### src/rtl/i2c_slave.sv
// I2C target with an 8-bit register-file port: oversampled SCL/SDA, START/STOP detection, 7-bit address match.
// Defining I2C_SLAVE_FILTER_EN adds a persistence glitch filter (FILTER_LEN samples) on both synchronized lines.
module i2c_slave #(
  parameter logic [6:0] OWN_ADDR = 7'h3C
`ifdef I2C_SLAVE_FILTER_EN
  ,
  parameter int FILTER_LEN = 3
`endif
) (
  input  logic       CLK,
  input  logic       RST,
  input  logic       scl_in,
  input  logic       sda_in,
  output logic       sda_oe,
  output logic       wr_valid,
  output logic [7:0] wr_addr,
  output logic [7:0] wr_data,
  output logic [7:0] rd_addr,
  input  logic [7:0] rd_data,
  output logic       busy,
  output logic [3:0] state
);
  // Bus handshake: the slave only ever pulls SDA low (sda_oe=1) and changes sda_oe on SCL falling edges.
  typedef enum logic [3:0] {
    ST_IDLE      = 4'd0,
    ST_ADDR      = 4'd1,
    ST_ADDR_ACK  = 4'd2,
    ST_REG       = 4'd3,
    ST_REG_ACK   = 4'd4,
    ST_WDATA     = 4'd5,
    ST_WDATA_ACK = 4'd6,
    ST_RDATA     = 4'd7,
    ST_RDATA_ACK = 4'd8,
    ST_WAIT_STOP = 4'd9
  } state_t;

  state_t     r_state, w_state_nxt;
  logic       r_scl_s1, r_scl_s2, r_sda_s1, r_sda_s2;
  logic       w_scl, w_sda, r_scl_d, r_sda_d;
  logic       w_scl_rise, w_scl_fall, w_start, w_stop;
  logic [7:0] r_shift, w_shift_nxt, w_byte;
  logic [2:0] r_cnt, w_cnt_nxt;
  logic       r_sda_oe, w_sda_oe_nxt;
  logic       r_wr_valid, w_wr_valid_nxt;
  logic [7:0] r_wr_addr, w_wr_addr_nxt, r_wr_data, w_wr_data_nxt;
  logic [7:0] r_rd_addr, w_rd_addr_nxt;
  logic       r_inc, w_inc_nxt;
  logic       r_busy, w_busy_nxt;
  logic       r_rw, w_rw_nxt;
  logic       r_mack, w_mack_nxt;

  always_ff @(posedge CLK) begin
    if (RST) begin
      r_scl_s1 <= 1'b1;
      r_scl_s2 <= 1'b1;
      r_sda_s1 <= 1'b1;
      r_sda_s2 <= 1'b1;
      r_scl_d  <= 1'b1;
      r_sda_d  <= 1'b1;
    end else begin
      r_scl_s1 <= scl_in;
      r_scl_s2 <= r_scl_s1;
      r_sda_s1 <= sda_in;
      r_sda_s2 <= r_sda_s1;
      r_scl_d  <= w_scl;
      r_sda_d  <= w_sda;
    end
  end

`ifdef I2C_SLAVE_FILTER_EN
  localparam int FC_W = $clog2(FILTER_LEN + 1);
  logic            r_scl_f, r_sda_f;
  logic [FC_W-1:0] r_scl_fc, r_sda_fc;

  // Filtered value flips only after FILTER_LEN consecutive samples disagree with it.
  always_ff @(posedge CLK) begin
    if (RST) begin
      r_scl_f  <= 1'b1;
      r_sda_f  <= 1'b1;
      r_scl_fc <= '0;
      r_sda_fc <= '0;
    end else begin
      if (r_scl_s2 == r_scl_f) r_scl_fc <= '0;
      else if (r_scl_fc == FC_W'(FILTER_LEN - 1)) begin
        r_scl_f  <= r_scl_s2;
        r_scl_fc <= '0;
      end else r_scl_fc <= r_scl_fc + FC_W'(1);
      if (r_sda_s2 == r_sda_f) r_sda_fc <= '0;
      else if (r_sda_fc == FC_W'(FILTER_LEN - 1)) begin
        r_sda_f  <= r_sda_s2;
        r_sda_fc <= '0;
      end else r_sda_fc <= r_sda_fc + FC_W'(1);
    end
  end
  assign w_scl = r_scl_f;
  assign w_sda = r_sda_f;
`else
  assign w_scl = r_scl_s2;
  assign w_sda = r_sda_s2;
`endif

  assign w_scl_rise = w_scl & ~r_scl_d;
  assign w_scl_fall = ~w_scl & r_scl_d;
  assign w_start    = w_scl & r_scl_d & r_sda_d & ~w_sda;
  assign w_stop     = w_scl & r_scl_d & ~r_sda_d & w_sda;
  assign w_byte     = {r_shift[6:0], w_sda};

  always_comb begin
    w_state_nxt    = r_state;
    w_shift_nxt    = r_shift;
    w_cnt_nxt      = r_cnt;
    w_sda_oe_nxt   = r_sda_oe;
    w_wr_valid_nxt = 1'b0;
    w_wr_addr_nxt  = r_wr_addr;
    w_wr_data_nxt  = r_wr_data;
    w_rd_addr_nxt  = r_inc ? r_rd_addr + 8'd1 : r_rd_addr;
    w_inc_nxt      = 1'b0;
    w_busy_nxt     = r_busy;
    w_rw_nxt       = r_rw;
    w_mack_nxt     = r_mack;
    if (w_stop) begin
      w_state_nxt  = ST_IDLE;
      w_sda_oe_nxt = 1'b0;
      w_busy_nxt   = 1'b0;
    end else if (w_start) begin
      w_state_nxt  = ST_ADDR;
      w_cnt_nxt    = 3'd7;
      w_sda_oe_nxt = 1'b0;
    end else begin
      case (r_state)
        ST_ADDR: if (w_scl_rise) begin
          w_shift_nxt = w_byte;
          w_cnt_nxt   = r_cnt - 3'd1;
          if (r_cnt == 3'd0) begin
            if (w_byte[7:1] == OWN_ADDR) begin
              w_state_nxt = ST_ADDR_ACK;
              w_busy_nxt  = 1'b1;
              w_rw_nxt    = w_byte[0];
            end else w_state_nxt = ST_WAIT_STOP;
          end
        end
        ST_REG, ST_WDATA: if (w_scl_rise) begin
          w_shift_nxt = w_byte;
          w_cnt_nxt   = r_cnt - 3'd1;
          if (r_cnt == 3'd0) begin
            if (r_state == ST_REG) begin
              w_rd_addr_nxt = w_byte;
              w_state_nxt   = ST_REG_ACK;
            end else begin
              w_wr_valid_nxt = 1'b1;
              w_wr_addr_nxt  = r_rd_addr;
              w_wr_data_nxt  = w_byte;
              w_inc_nxt      = 1'b1;
              w_state_nxt    = ST_WDATA_ACK;
            end
          end
        end
        // First falling edge starts the ACK pulse, the second ends it.
        ST_ADDR_ACK, ST_REG_ACK, ST_WDATA_ACK: if (w_scl_fall) begin
          if (!r_sda_oe) w_sda_oe_nxt = 1'b1;
          else begin
            w_sda_oe_nxt = 1'b0;
            w_cnt_nxt    = 3'd7;
            if (r_state == ST_ADDR_ACK && r_rw) begin
              w_state_nxt  = ST_RDATA;
              w_shift_nxt  = rd_data;
              w_sda_oe_nxt = ~rd_data[7];
            end else if (r_state == ST_ADDR_ACK) w_state_nxt = ST_REG;
            else w_state_nxt = ST_WDATA;
          end
        end
        ST_RDATA: if (w_scl_fall) begin
          if (r_cnt == 3'd0) begin
            w_sda_oe_nxt  = 1'b0;
            w_rd_addr_nxt = r_rd_addr + 8'd1;
            w_state_nxt   = ST_RDATA_ACK;
          end else begin
            w_shift_nxt  = {r_shift[6:0], 1'b0};
            w_sda_oe_nxt = ~r_shift[6];
            w_cnt_nxt    = r_cnt - 3'd1;
          end
        end
        ST_RDATA_ACK: begin
          if (w_scl_rise) w_mack_nxt = w_sda;
          if (w_scl_fall) begin
            if (!r_mack) begin
              w_state_nxt  = ST_RDATA;
              w_shift_nxt  = rd_data;
              w_sda_oe_nxt = ~rd_data[7];
              w_cnt_nxt    = 3'd7;
            end else w_state_nxt = ST_WAIT_STOP;
          end
        end
        default: ;
      endcase
    end
  end

  always_ff @(posedge CLK) begin
    if (RST) begin
      r_state    <= ST_IDLE;
      r_shift    <= 8'd0;
      r_cnt      <= 3'd0;
      r_sda_oe   <= 1'b0;
      r_wr_valid <= 1'b0;
      r_wr_addr  <= 8'd0;
      r_wr_data  <= 8'd0;
      r_rd_addr  <= 8'd0;
      r_inc      <= 1'b0;
      r_busy     <= 1'b0;
      r_rw       <= 1'b0;
      r_mack     <= 1'b1;
    end else begin
      r_state    <= w_state_nxt;
      r_shift    <= w_shift_nxt;
      r_cnt      <= w_cnt_nxt;
      r_sda_oe   <= w_sda_oe_nxt;
      r_wr_valid <= w_wr_valid_nxt;
      r_wr_addr  <= w_wr_addr_nxt;
      r_wr_data  <= w_wr_data_nxt;
      r_rd_addr  <= w_rd_addr_nxt;
      r_inc      <= w_inc_nxt;
      r_busy     <= w_busy_nxt;
      r_rw       <= w_rw_nxt;
      r_mack     <= w_mack_nxt;
    end
  end

  assign sda_oe   = r_sda_oe;
  assign wr_valid = r_wr_valid;
  assign wr_addr  = r_wr_addr;
  assign wr_data  = r_wr_data;
  assign rd_addr  = r_rd_addr;
  assign busy     = r_busy;
  assign state    = r_state;
endmodule

### config.mk
export PLATFORM = asap7
export DESIGN_NAME = i2c_slave
export DESIGN_NICKNAME = d
export VERILOG_FILES = /design/src/rtl/i2c_slave.sv
export SDC_FILE = /design/constraint.sdc
export NUM_CORES = 1
export LEC_CHECK = 0
export ABC_AREA = 0
export ABC_CLOCK_PERIOD_IN_PS = 618
export BUFFER_PORTS_ARGS = -buffer_cell BUFx2_ASAP7_75t_R
export CAP_MARGIN = 10
export CELL_PAD_IN_SITES_DETAIL_PLACEMENT = 1
export CELL_PAD_IN_SITES_GLOBAL_PLACEMENT = 2
export CORE_ASPECT_RATIO = 1.1
export CORE_MARGIN = 1
export CORE_UTILIZATION = 37
export CORNER = WC
export DETAILED_ROUTE_END_ITERATION = 10
export PLACE_DENSITY_LB_ADDON = 0.25
export SLEW_MARGIN = 20
export SYNTH_ARGS = -nofsm -noshare
export SYNTH_HDL_FRONTEND = slang
export SYNTH_SLANG_ARGS = --single-unit
### constraint.sdc
# times in ps, capacitances in fF
create_clock -name CLK -period 618 [get_ports CLK]
set_clock_uncertainty 10 [all_clocks]
set_input_delay 123.6 -clock CLK [delete_from_list [all_inputs] [get_ports CLK]]
set_output_delay 123.6 -clock CLK [all_outputs]
set_load 3 [all_outputs]
### asap7_excerpts/config.mk
# From asap7/config.mk (excerpt)
# A value set with ?= is a default, which the design's own settings replace.
export DONT_USE_CELLS          = *x1p*_ASAP7* *xp*_ASAP7*
export DONT_USE_CELLS          += SDF* ICG*
export IO_PLACER_H             ?= M4
export IO_PLACER_V             ?= M5
export PLACE_DENSITY ?= 0.60
export MIN_ROUTING_LAYER       ?= M2
export MIN_CLK_ROUTING_LAYER   ?= M4
export MAX_ROUTING_LAYER       ?= M7
### asap7_excerpts/tech.lef
# From asap7/lef/asap7_tech_1x_201209.lef (excerpt)
LAYER M2
  TYPE ROUTING ;
  DIRECTION HORIZONTAL ;
  WIDTH 0.018 ;
  PITCH 0.045 0.036 ;
END M2
LAYER M3
  TYPE ROUTING ;
  DIRECTION VERTICAL ;
  PITCH 0.036 ;
  WIDTH 0.018 ;
END M3
LAYER M4
  TYPE ROUTING ;
  DIRECTION HORIZONTAL ;
  PITCH 0.048 ;
  WIDTH 0.024 ;
END M4
LAYER M5
  TYPE ROUTING ;
  DIRECTION VERTICAL ;
  PITCH 0.048 ;
  WIDTH 0.024 ;
END M5
LAYER M6
  TYPE ROUTING ;
  DIRECTION HORIZONTAL ;
  PITCH 0.064 ;
  WIDTH 0.032 ;
END M6
LAYER M7
  TYPE ROUTING ;
  DIRECTION VERTICAL ;
  PITCH 0.064 ;
  WIDTH 0.032 ;
  TYPE ROUTING ;
  DIRECTION VERTICAL ;
END M7
# From asap7/lef/asap7sc7p5t_28_R_1x_220121a.lef (excerpt)
SITE asap7sc7p5t
  CLASS CORE ;
  SIZE 0.054 BY 0.270 ;
END asap7sc7p5t
### asap7_excerpts/setRC.tcl
# From asap7/setRC.tcl (excerpt)
# kohm/um and fF/um, for estimates until the routed wires are extracted.
set_layer_rc -layer M2 -resistance 4.62311E-02 -capacitance 1.84542E-01
set_layer_rc -layer M3 -resistance 3.63251E-02 -capacitance 1.53955E-01
set_layer_rc -layer M4 -resistance 2.03083E-02 -capacitance 1.89434E-01
set_layer_rc -layer M5 -resistance 1.93005E-02 -capacitance 1.71593E-01
set_layer_rc -layer M6 -resistance 1.18619E-02 -capacitance 1.76146E-01
set_layer_rc -layer M7 -resistance 1.25311E-02 -capacitance 1.47030E-01
set_wire_rc -signal -resistance 3.23151E-02 -capacitance 1.73323E-01
set_wire_rc -clock -resistance 5.13971E-02 -capacitance 1.44549E-01
### asap7_excerpts/cells.lib
/* Parts of the Liberty data used for synthesis and timing (excerpt, values as in the source).
   Cells: for some kinds of gate, the type with the most instances after synthesis of the first run.
   It also covers part of the worst setup path after layout of the first run. Some of that path's
   arcs have their delay table, in full. All files have the units and conditions of the first. Other
   cells, attributes and tables are omitted. */
/* asap7/lib/NLDM/asap7sc7p5t_INVBUF_RVT_SS_nldm_220122.lib.gz */
library (asap7sc7p5t_INVBUF_RVT_SS_nldm_211120) {
  delay_model : table_lookup;
  capacitive_load_unit (1,ff);
  leakage_power_unit : "1pW";
  time_unit : "1ps";
  voltage_unit : "1V";
  input_threshold_pct_fall : 50;
  input_threshold_pct_rise : 50;
  nom_temperature : 100;
  nom_voltage : 0.63;
  output_threshold_pct_fall : 50;
  output_threshold_pct_rise : 50;
  slew_lower_threshold_pct_fall : 10;
  slew_lower_threshold_pct_rise : 10;
  slew_upper_threshold_pct_fall : 90;
  slew_upper_threshold_pct_rise : 90;
  operating_conditions (PVT_0P63V_100C) {
    process : 1;
    temperature : 100;
    voltage : 0.63;
  }
  cell (BUFx2_ASAP7_75t_R) {
    area : 0.0729;
    leakage_power () {
      value : 1885.9;
    }
    pin (Y) {
      direction : output;
      function : "A";
    }
    pin (A) {
      direction : input;
      capacitance : 0.5065;
    }
  }
  cell (INVx1_ASAP7_75t_R) {
    area : 0.04374;
    leakage_power () {
      value : 707.158;
    }
    pin (Y) {
      direction : output;
      function : "!A";
    }
    pin (A) {
      direction : input;
      capacitance : 0.578766;
    }
  }
}
/* asap7/lib/NLDM/asap7sc7p5t_SEQ_RVT_SS_nldm_220123.lib */
library (asap7sc7p5t_SEQ_RVT_SS_nldm_220123) {
  cell (DFFHQNx1_ASAP7_75t_R) {
    area : 0.2916;
    leakage_power () {
      value : 3148.24;
    }
    pin (QN) {
      direction : output;
      function : "IQN";
    }
    pin (CLK) {
      direction : input;
      capacitance : 0.446638;
    }
    pin (D) {
      direction : input;
      capacitance : 0.524726;
    }
    ff (IQN,IQNN) {
      clocked_on : "CLK";
      next_state : "!D";
    }
  }
}
/* asap7/lib/NLDM/asap7sc7p5t_SIMPLE_RVT_SS_nldm_211120.lib.gz */
library (asap7sc7p5t_SIMPLE_RVT_SS_nldm_211120) {
  lu_table_template (delay_template_7x7_x1) {
    variable_1 : input_net_transition;
    variable_2 : total_output_net_capacitance;
  }
  cell (AND3x1_ASAP7_75t_R) {
    area : 0.08748;
    pin (Y) {
      direction : output;
      function : "(A * B * C)";
      timing () {
        related_pin : "C";
        timing_sense : positive_unate;
        timing_type : combinational;
        cell_rise (delay_template_7x7_x1) {
          index_1 ("5, 10, 20, 40, 80, 160, 320");
          index_2 ("0.72, 1.44, 2.88, 5.76, 11.52, 23.04, 46.08");
          values ( \
            "34.1671, 40.0659, 50.325, 69.287, 106.292, 179.949, 327.05", \
            "35.3801, 41.2775, 51.5243, 70.4893, 107.495, 181.143, 328.236", \
            "37.4584, 43.3285, 53.571, 72.5493, 109.565, 183.218, 330.315", \
            "41.2338, 47.1267, 57.3482, 76.3289, 113.352, 187.009, 334.128", \
            "47.3412, 53.3992, 63.8947, 83.0765, 120.132, 193.68, 340.797", \
            "56.6691, 63.0106, 73.7099, 93.0475, 130.483, 204.179, 351.303", \
            "70.0145, 76.8904, 88.2058, 107.824, 145.312, 219.354, 366.719" \
          );
        }
      }
    }
    pin (A) {
      direction : input;
      capacitance : 0.548668;
    }
    pin (B) {
      direction : input;
      capacitance : 0.511133;
    }
    pin (C) {
      direction : input;
      capacitance : 0.510343;
    }
  }
  cell (NAND2x1_ASAP7_75t_R) {
    area : 0.08748;
    leakage_power () {
      value : 1019.9;
    }
    pin (Y) {
      direction : output;
      function : "(!A) + (!B)";
    }
    pin (A) {
      direction : input;
      capacitance : 0.924899;
    }
    pin (B) {
      direction : input;
      capacitance : 0.924444;
    }
  }
  cell (NAND3x1_ASAP7_75t_R) {
    area : 0.16038;
    pin (Y) {
      direction : output;
      function : "(!A) + (!B) + (!C)";
      timing () {
        related_pin : "C";
        timing_sense : negative_unate;
        timing_type : combinational;
        cell_rise (delay_template_7x7_x1) {
          index_1 ("5, 10, 20, 40, 80, 160, 320");
          index_2 ("0.72, 1.44, 2.88, 5.76, 11.52, 23.04, 46.08");
          values ( \
            "20.6002, 25.4855, 35.0148, 53.7367, 90.8322, 164.727, 312.306", \
            "22.3286, 27.2082, 36.7622, 55.5866, 92.689, 166.535, 314.151", \
            "25.7117, 30.7018, 40.155, 58.9851, 96.0636, 169.894, 317.38", \
            "33.1053, 38.0944, 47.6489, 66.283, 103.368, 177.393, 324.697", \
            "45.269, 51.6593, 62.7538, 81.597, 118.848, 191.951, 339.475", \
            "62.1968, 71.0444, 86.0838, 110.443, 149.049, 222.959, 369.684", \
            "87.4786, 99.1038, 119.175, 151.965, 203.76, 284.816, 431.469" \
          );
        }
      }
    }
    pin (A) {
      direction : input;
      capacitance : 1.2053;
    }
    pin (B) {
      direction : input;
      capacitance : 1.17111;
    }
    pin (C) {
      direction : input;
      capacitance : 1.11928;
    }
  }
}
Cells and area after synthesis of the first run, for the excerpt's cell types --
Instances and area:
- DFFHQNx1 | number 49, area of all instances 14.288 µm²
- NAND2x1 | number 41, area of all instances 3.587 µm²
- INVx1 | number 41, area of all instances 1.793 µm²
- BUFx2 | number 36, area of all instances 2.624 µm²
- AND3x1 | number 14, area of all instances 1.225 µm²
- NAND3x1 | number 4, area of all instances 0.642 µm²
- other types (28) | number 204, area of all instances 21.841 µm²
- all cells | number 389, area of all instances 46.000 µm²

Slew, load and delay along the final worst setup path of the first run --
Loads are pin plus wire capacitance. Wire resistance can move a delay away from a plain table lookup.
Launch: path type reg-to-reg, launch clock arrival 84.1 ps
Arc by arc:
- DFFHQNx1 | timing arc CLK -> QN, edge in and out rise -> fall, wire delay to the input 0.0 ps, slew at the input 41.5 ps, fanout 5, load 5.35 fF, cell delay 119.2 ps, output arrival 203.3 ps
- BUFx2 | timing arc A -> Y, edge in and out fall -> fall, wire delay to the input 0.3 ps, slew at the input 80.4 ps, fanout 10, load 8.15 fF, cell delay 69.4 ps, output arrival 273.0 ps
- NOR2x1 | timing arc B -> Y, edge in and out fall -> rise, wire delay to the input 1.9 ps, slew at the input 52.1 ps, fanout 2, load 1.48 fF, cell delay 29.3 ps, output arrival 304.1 ps
- AND3x1 | timing arc C -> Y, edge in and out rise -> rise, wire delay to the input 0.1 ps, slew at the input 37.3 ps, fanout 6, load 4.89 fF, cell delay 69.9 ps, output arrival 374.1 ps
- AOI21x1 | timing arc A2 -> Y, edge in and out rise -> fall, wire delay to the input 0.4 ps, slew at the input 81.3 ps, fanout 1, load 1.23 fF, cell delay 28.1 ps, output arrival 402.5 ps
- NAND3x1 | timing arc C -> Y, edge in and out fall -> rise, wire delay to the input 0.1 ps, slew at the input 30.3 ps, fanout 12, load 11.13 fF, cell delay 96.1 ps, output arrival 498.7 ps
- NOR3x2 | timing arc A -> Y, edge in and out rise -> fall, wire delay to the input 2.8 ps, slew at the input 183.5 ps, fanout 7, load 7.49 fF, cell delay 78.4 ps, output arrival 579.9 ps
- OA211x2 | timing arc A2 -> Y, edge in and out fall -> fall, wire delay to the input 0.4 ps, slew at the input 82.5 ps, fanout 1, load 0.58 fF, cell delay 67.5 ps, output arrival 647.8 ps
At the end point: data arrival time 647.8 ps, required time 691.5 ps, setup slack 43.7 ps

==> results of run 1 <==
## how the worst min path moves through the flow
stage          depth (start not counted)  slack (ps)  endpoint  startpoint
2_1_floorplan                          1          57  r_scl_s2    r_scl_s1
3_3_place_gp                           1          58  r_sda_s2    r_sda_s1
3_5_place_dp                           1          58  r_sda_s2    r_sda_s1
4_1_cts                                2          54  r_sda_s1      sda_in
5_1_grt                                2          51  r_scl_s1      scl_in
6_report                               2          56  r_sda_s1      sda_in
## cell usage in the layout, fill, tap and decap left out, types with 11 or more instances in the layout
cell      count
DFFHQNx1     49
BUFx2        49
INVx1        41
NAND2x1      41
OA211x2      25
OA21x2       22
AO21x1       18
OR3x1        17
OR2x2        15
AND3x1       14
OR4x1        13
AND2x2       12
NOR2x1       11
## flip-flops by register name, indices dropped and copies added, names as in the netlist, 3 cells and up
signal and flops:
wr_data 8, state 4, rd_addr 8, r_cnt 3, wr_addr 8, r_shift 7
## per-layer routing
layer,up-vias,wire length (um),track usage
M7,-,0,0
M5,0,22,0.0186
M6,0,0,0
M3,131,522,0.151
M2,1836,428,0.164
M1,1340,-,-
M4,26,52,0.0170
## final cells by class
cell class	instances	area [sq um]	share of cell area
well taps	86	2.51	0.0510
clock inverters	1	0.102	0.00207
multi-input cells	247	25.7	0.522
clock buffers	6	0.948	0.0193
flip-flops and latches	49	14.3	0.290
repair buffers	50	3.66	0.0744
inverters	45	2.03	0.0412
## per-stage QoR
stage | cells | power (mW) | util | setup slack, ps
2_1_floorplan | 389 | 0.0929 | - | 139
3_5_place_dp | 477 | 0.0949 | 0.392 | 54.8
3_3_place_gp | 477 | 0.0949 | 0.392 | 59.6
4_1_cts | 484 | 0.143 | 0.400 | 45.2
5_1_grt | 484 | 0.146 | 0.400 | 26.9
6_report | 484 | 0.142 | 0.400 | 43.7
## power by group through the flow
| stage | registers (mW) | logic (mW) | clock network [mW] |
|---|---|---|---|
| floorplan | 0.0793 | 0.0136 | 0 |
| global placement | 0.0797 | 0.0152 | 0 |
| detailed placement | 0.0797 | 0.0152 | 0 |
| CTS | 0.0765 | 0.0152 | 0.0511 |
| global route | 0.0766 | 0.0160 | 0.0533 |
| finish | 0.0765 | 0.0152 | 0.0501 |
## cells by family (layout without fill, tap and decap cells)
family / after synthesis / count (layout) / synth area share
xor gates and xnor gates: 5 / 5 / 0.0177
and+or+nand+nor: 148 / 148 / 0.308
buffers and inverters: 93 / 102 / 0.132
DFF: 49 / 49 / 0.311
AOI/OAI and AO/OA: 94 / 94 / 0.232
## cell usage after synthesis
cell / count / area (sq um)
NOR2x2: 1 / 0.146
AND5x1: 2 / 0.233
OR5x1: 10 / 1.17
AND3x1: 14 / 1.22
BUFx6f: 6 / 0.875
DFFHQNx1: 49 / 14.3
OR3x1: 17 / 1.49
OA221x2: 1 / 0.233
AOI211x1: 2 / 0.350
OA211x2: 25 / 2.92
OA31x2: 1 / 0.219
NAND2x1: 41 / 3.59
BUFx2: 36 / 2.62
OR4x1: 13 / 1.33
AOI221x1: 1 / 0.204
XNOR2x2: 4 / 0.642
AO32x1: 8 / 0.933
NOR3x2: 1 / 0.292
OAI21x1: 10 / 1.17
XNOR2x1: 1 / 0.175
INVx1: 41 / 1.79
BUFx3: 6 / 0.525
INVx2: 4 / 0.233
AO21x1: 18 / 1.57
AO211x2: 1 / 0.233
AOI21x1: 5 / 0.583
OR3x2: 1 / 0.102
OA21x2: 22 / 2.25
OR2x2: 15 / 1.31
AND4x1: 5 / 0.510
NOR2x1: 11 / 0.962
NAND2x2: 1 / 0.146
NAND3x1: 4 / 0.642
AND2x2: 12 / 1.05
==> metrics, run 1 <==
status=finished clean; CP Depth=7; Max IR drop VDD=1.57 mV; flop-to-flop setup slack=44 ps; post-route minimum period=574 ps; YS warnings=1; first-pass GRT wire length=1.64 mm; via count=3333; leakage power=689 nW; final period utilization=0.929; HP Class=input pin to flop; CTS resizes=0; area growth from synthesis to layout=6.94%; worst stage delay on the critical path=119 ps; Setup crit end kind=flop; Net Switching=0.0351 mW; WHS=56.4 ps; CTS tree=done; Post-Syn Instances=389; setup bufs post-CTS=0; DR iter-0 viols=108; worst slew pin tran=217 ps; Synth Cell Area=46.0 sq um; sw frac=0.248; Net count, final=410; Startpoint Class=flop; post-route ant nets=0; drc violations=0; CTS sink cnt=49; First-pass DRT Iterations=3; CTS H-tree depth=2; placed wire-length estimate=769 um; Die ar.=173 sq um; initial core utilization=0.374; Comb power frac=0.107; all-layer global routing usage=0.0725; drt total wl=1.03 mm; Clk Tree Root Cell=BUFx4; final setup vio count=0; largest net degree at the start of global routing=24; placed cell area=48.1 sq um; per-cell routed wire length=2.12 um; Sequential Power Share=0.539; DIE HEIGHT=13.7 um; crit-path cells=BUFx2 > NOR2x1 > AND3x1 > AOI21x1 > NAND3x1 > NOR3x2 > OA211x2; Antenna Cells=0; Congestion Overflow GR=0; Reg clk slew, reported paths=44 ps; FP Rows=43; worst path required time=692 ps; Clk pwr share=0.354; worst reg2reg path depth=7; IO Pins=43; reg2reg end=r_shift[3]; setup TNS=0 ps; # fillers=801; FF-to-FF Start=state[1]; Die Width=12.6 um; Max-Cap Viols=0; sequential area share after synthesis=0.311; end of the critical path=r_shift[3]; Clock Latency Late Sink=86 ps; Pint=0.106 mW; Worst EP arrival=648 ps; IO buf count=42; Post-Syn Area per Cell=0.118 sq um; Rel. slew slack=0.321; CP top delay family=simple AND/OR/NAND/NOR gates; critical path's slowest cell=DFFHQNx1; clk buf depth=2; CP max FO=12; hold bufs inserted after CTS=0; final instance area=49.2 sq um; WP buf/inv=1; Setup CP Type=flop to flop; CTS Buf Count=5; global placer's final weighted congestion=0.550; unrepaired setup endpoints after global routing=no; share of cells above drive strength 1=0.367; P per Cell Area=2880 nW/um^2; number of global-route vias before repair=3258; Final Hold Viols=0; vias per cell=6.89; syn_nets=401; fmax=1740 MHz; crit path from=state[1]; library cells used by synthesis=34; Synth Register Bits=49; fin. max-slew vios=0; Core ar.=123 sq um
(Power assumes the default switching activity.)
==> inputs of run 2 (changes only) <==
CORE_ASPECT_RATIO = 1.2   (was 1.1)
PLACE_DENSITY_LB_ADDON = 0.1   (was 0.25)
==> run 2 against run 1 <==
Sequential cell count did not move. Highest routed layer unchanged. Hold slack got worse by 0.23 ps. Combinational power rose by 3%. Largest cell class unchanged. Clock-buffer cell count rose by 1. Clock power rose by 0.8%. Power rose by 0.48%. Worst setup slack improved by 0.10 ps.
==> metrics, run 2 (synthesis results as in run 1) <==
via count=3387; P per Cell Area=2880 nW/um^2; Die Width=12.2 um; Core ar.=121 sq um; M4 WL post-DR=51 um; CTS Buf Count=5; post-route ant nets=0; HP Class=input pin to flop; setup TNS=0 ps; post-route minimum period=574 ps; share of cells above drive strength 1=0.370; final period utilization=0.929; CP max FO=12; commonest non-fill, non-tap cell in the layout=BUFx2; unrepaired setup endpoints after global routing=no; M3 wire length=549 um; Multi-input gate area=25.7 sq um; hold bufs inserted after CTS=0; Final Hold Viols=0; setup bufs post-CTS=0; Setup CP Type=flop to flop; critical path's slowest cell=DFFHQNx1; Max IR drop VDD=0.852 mV; worst path required time=692 ps; CTS resizes=0; final setup vio count=0; worst reg2reg path depth=7; placed wire-length estimate=809 um; Reg clk slew, reported paths=44 ps; reg2reg end=r_shift[3]; FP Rows=44; Clk Tree Root Cell=BUFx4; Sequential Area=14.3 sq um; First-pass DRT Iterations=3; Net count, final=412; FF-to-FF Start=state[1]; leakage power=694 nW; drt total wl=1.04 mm; per-cell routed wire length=2.14 um; crit path from=state[1]; Worst EP arrival=648 ps; fmax=1740 MHz; largest net degree at the start of global routing=24; first-pass GRT wire length=1.66 mm; final instance area=49.5 sq um; area growth from synthesis to layout=7.64%; initial core utilization=0.381; IO buf count=42; global placer's final weighted congestion=0.519; DIE HEIGHT=14.2 um; CTS H-tree depth=2; Hold Path Sink=r_sda_s1; CTS tree=done; worst hold start=sda_in; Clock Latency Late Sink=86 ps; crit-path cells=BUFx2 > NOR2x1 > AND3x1 > AOI21x1 > NAND3x1 > NOR3x2 > OA211x2; DR iter-0 viols=81; M2 WL=413 um; Setup crit end kind=flop; IO Pins=43; status=finished clean; DP Cell Count=481; worst slew pin tran=221 ps; drc violations=0; Core Util, Final=0.411; # fillers=817; fin. max-slew vios=0; all-layer global routing usage=0.0758; Congestion Overflow GR=0; fin cells=488; most frequent cells in the layout=BUFx2 (50), DFFHQNx1 (49), INVx1 (41), NAND2x1 (41), OA211x2 (25); vias per cell=6.94; CTS sink cnt=49; Antenna Cells=0; Startpoint Class=flop; clk buf depth=2; worst stage delay on the critical path=127 ps; placed cell area=48.4 sq um; Rel. slew slack=0.309; hold path depth=2; flop-to-flop setup slack=44 ps; Die ar.=173 sq um; Max-Cap Viols=0; number of global-route vias before repair=3289
==> run 2: cell types whose count changed in the layout (fill, tap and decap cells not counted), sizes merged <==
cell  before  now
INV       46   45
BUF       56   59
==> run 2: layer usage <==
layer | up-vias | share of wire | global-route usage
M1 | 1344 | - | -
M2 | 1886 | 0.40 | 0.160
M3 | 131 | 0.53 | 0.168
M4 | 26 | 0.049 | 0.0163
M5 | 0 | 0.026 | 0.0200
M6 | 0 | 0 | 0
M7 | - | 0 | 0
==> run 2: how the worst max path moves through the flow <==
stage	end	slack, ps	cells after the start
finish	r_shift[3]	44	7
CTS	r_shift[3]	46	7
global route	r_shift[3]	23	7
floorplan	r_shift[3]	139	8
detailed placement	r_shift[3]	49	7
global placement	r_shift[3]	60	7
==> run 2: area by class of cell <==
class | instances | area share
Timing Repair Buffer | 52 | 0.0789
Multi-Input combinational cell | 247 | 0.518
Sequential cell | 49 | 0.289
Clock buffer | 7 | 0.0215
Inverter | 45 | 0.0409
Tap cell | 88 | 0.0518
==> run 2: through the flow <==
stage | power, mW | setup slack [ps] | hold slack, ps
floorplan | 0.0929 | 139 | 57.4
global placement | 0.0949 | 60.4 | 58.1
detailed placement | 0.0952 | 49.2 | 58.7
CTS | 0.144 | 45.7 | 54.7
global route | 0.147 | 23.1 | 50.6
finish | 0.142 | 43.8 | 56.1
==> run 2: power by group <==
part	internal [mW]	switching [mW]	total, mW
combinational	0.00638	0.00866	0.0156
clock	0.0265	0.0240	0.0505
sequential	0.0748	0.00151	0.0764
total	0.108	0.0342	0.142
==> run 2: worst max-delay path, delay by kind of cell, from the launching register on <==
kind	cells	cell delay, ps
flip-flops	1	127
AO/OA/AOI/OAI	2	95
buffers and inverters	1	68
AND/OR/NAND/NOR	4	270
==> inputs of run 3 (changes only) <==
PLACE_DENSITY = 0.93   (was default)
PLACE_DENSITY_LB_ADDON = default   (was 0.1)
==> run 3 against run 2 <==
Sequential cell count stayed put. Core utilization is 0.52 points lower. Global-route usage is 0.40 points lower. Cell count is 0.41% lower. Clock power is 21% lower. Worst setup slack worse by 2.9 ps. Critical path type unchanged. Largest cell class unchanged.
==> metrics, run 3 (synthesis results as in run 1) <==
hold bufs inserted after CTS=0; CTS Buf Count=5; Final WS setup=40.9 ps; Net count, final=409; IO Pins=43; IO buf count=42; worst slew pin tran=232 ps; CTS tree=done; most frequent cells in the layout=DFFHQNx1 (49), BUFx2 (49), INVx1 (41), NAND2x1 (41), OA211x2 (25); Core Util, Final=0.405; critical path's slowest cell=DFFHQNx1; P per Cell Area=2700 nW/um^2; final setup vio count=0; First-pass DRT Iterations=4; leakage power=680 nW; Sequential Power Share=0.580; Core ar.=121 sq um; worst stage delay on the critical path=116 ps; placed wire-length estimate=768 um; all-layer global routing usage=0.0718; share of cells above drive strength 1=0.367; Clock Latency Late Sink=87 ps; Clk pwr share=0.305; Antenna Cells=0; fmax=1730 MHz; CP top delay family=simple AND/OR/NAND/NOR gates; crit-path cells=BUFx2 > NOR2x1 > AO21x1 > AO32x1 > NOR2x1 > NOR3x2 > OA211x2; CTS H-tree depth=2; Pint=0.0945 mW; Worst EP arrival=651 ps; setup TNS=0 ps; sw frac=0.278; CTS resizes=0; # fillers=769; Setup CP Type=flop to flop; first-pass GRT wire length=1.61 mm; final period utilization=0.934; Max IR drop VDD=1.08 mV; global placer's final weighted congestion=0.546; unrepaired setup endpoints after global routing=no; CTS sink cnt=49; CP max FO=12; post-route minimum period=577 ps; Clk Tree Root Cell=BUFx4; per-cell routed wire length=2.07 um; most frequent cell on the critical path=NOR2x1; Net Switching=0.0366 mW; Rel. slew slack=0.275; Max-Cap Viols=0; dpl ws=56.1 ps; DIE HEIGHT=14.2 um; Reg clk slew, reported paths=46 ps; Die ar.=173 sq um; initial core utilization=0.381; setup bufs post-CTS=0; drt total wl=1.00 mm; fin cells=486; Die Width=12.2 um; FP Rows=44; Setup crit end kind=flop; WP buf/inv=1; drc violations=0; fin. max-slew vios=0; number of global-route vias before repair=3277; post-route ant nets=0; clk buf depth=2; Comb power frac=0.115; HP Class=input pin to flop; DP Cell Count=478; DR iter-0 viols=118; Final Hold Viols=0; Congestion Overflow GR=0; Startpoint Class=flop; status=finished clean; largest net degree at the start of global routing=21; via count=3377; area growth from synthesis to layout=6.28%; vias per cell=6.95; worst path required time=692 ps
-- run 3: cell count changes in the layout (fill, tap and decap cells not counted) --
cell | before | now
BUFx4f | 2 | 0
INVx3 | 0 | 2
BUFx2 | 50 | 49
BUFx24 | 1 | 0
BUFx6f | 1 | 0
INVx6 | 0 | 1
-- run 3: routing by layer --
| layer | share of wire | wire [um] | track usage |
|---|---|---|---|
| M7 | 0 | 0 | 0 |
| M6 | 0 | 0 | 0 |
| M5 | 0.025 | 25 | 0.0185 |
| M4 | 0.068 | 68 | 0.0172 |
| M3 | 0.52 | 523 | 0.158 |
| M2 | 0.38 | 386 | 0.152 |
-- run 3: layout make-up --
type	instances	area, sq um	area share
clock buffers	5	0.510	0.0104
clock inverters	3	0.262	0.00537
inverters	45	2.03	0.0415
multi-input cells	247	25.7	0.525
flip-flops and latches	49	14.3	0.292
well taps	88	2.57	0.0525
repair buffers	49	3.57	0.0731
-- run 3: final timing paths --
path | startpoint | end | slack (ps) | depth (start not counted)
setup / recovery | state[1] | r_shift[3] | 41 | 7
hold / removal | scl_in | r_scl_s1 | 55 | 2
setup reg to reg | state[1] | r_shift[3] | 41 | 7
hold reg to reg | r_sda_s1 | r_sda_s2 | 58 | 1
-- run 3: per-stage QoR --
| step | hold WS (ps) | area [sq um] | total power [mW] |
|---|---|---|---|
| 3_3_place_gp | 57.6 | 48.1 | 0.0946 |
| 4_1_cts | 54.0 | 48.9 | 0.133 |
| 2_1_floorplan | 57.4 | 46.0 | 0.0929 |
| 5_1_grt | 50.3 | 48.9 | 0.135 |
| 3_5_place_dp | 58.5 | 48.1 | 0.0949 |
| 6_report | 54.8 | 48.9 | 0.132 |
-- run 3: power groups by stage --
| stage | clock [mW] | sequential [mW] | combinational (mW) |
|---|---|---|---|
| 2_1_floorplan | 0 | 0.0793 | 0.0136 |
| 3_3_place_gp | 0 | 0.0797 | 0.0149 |
| 3_5_place_dp | 0 | 0.0797 | 0.0151 |
| 4_1_cts | 0.0409 | 0.0765 | 0.0152 |
| 5_1_grt | 0.0430 | 0.0766 | 0.0159 |
| 6_report | 0.0401 | 0.0765 | 0.0152 |
-- run 3: worst reg2reg max path: stages (launching register included) --
cell	delay, ps
DFFHQNx1	116
BUFx2	71
NOR2x1	43
AO21x1	40
AO32x1	58
NOR2x1	86
NOR3x2	82
OA211x2	69
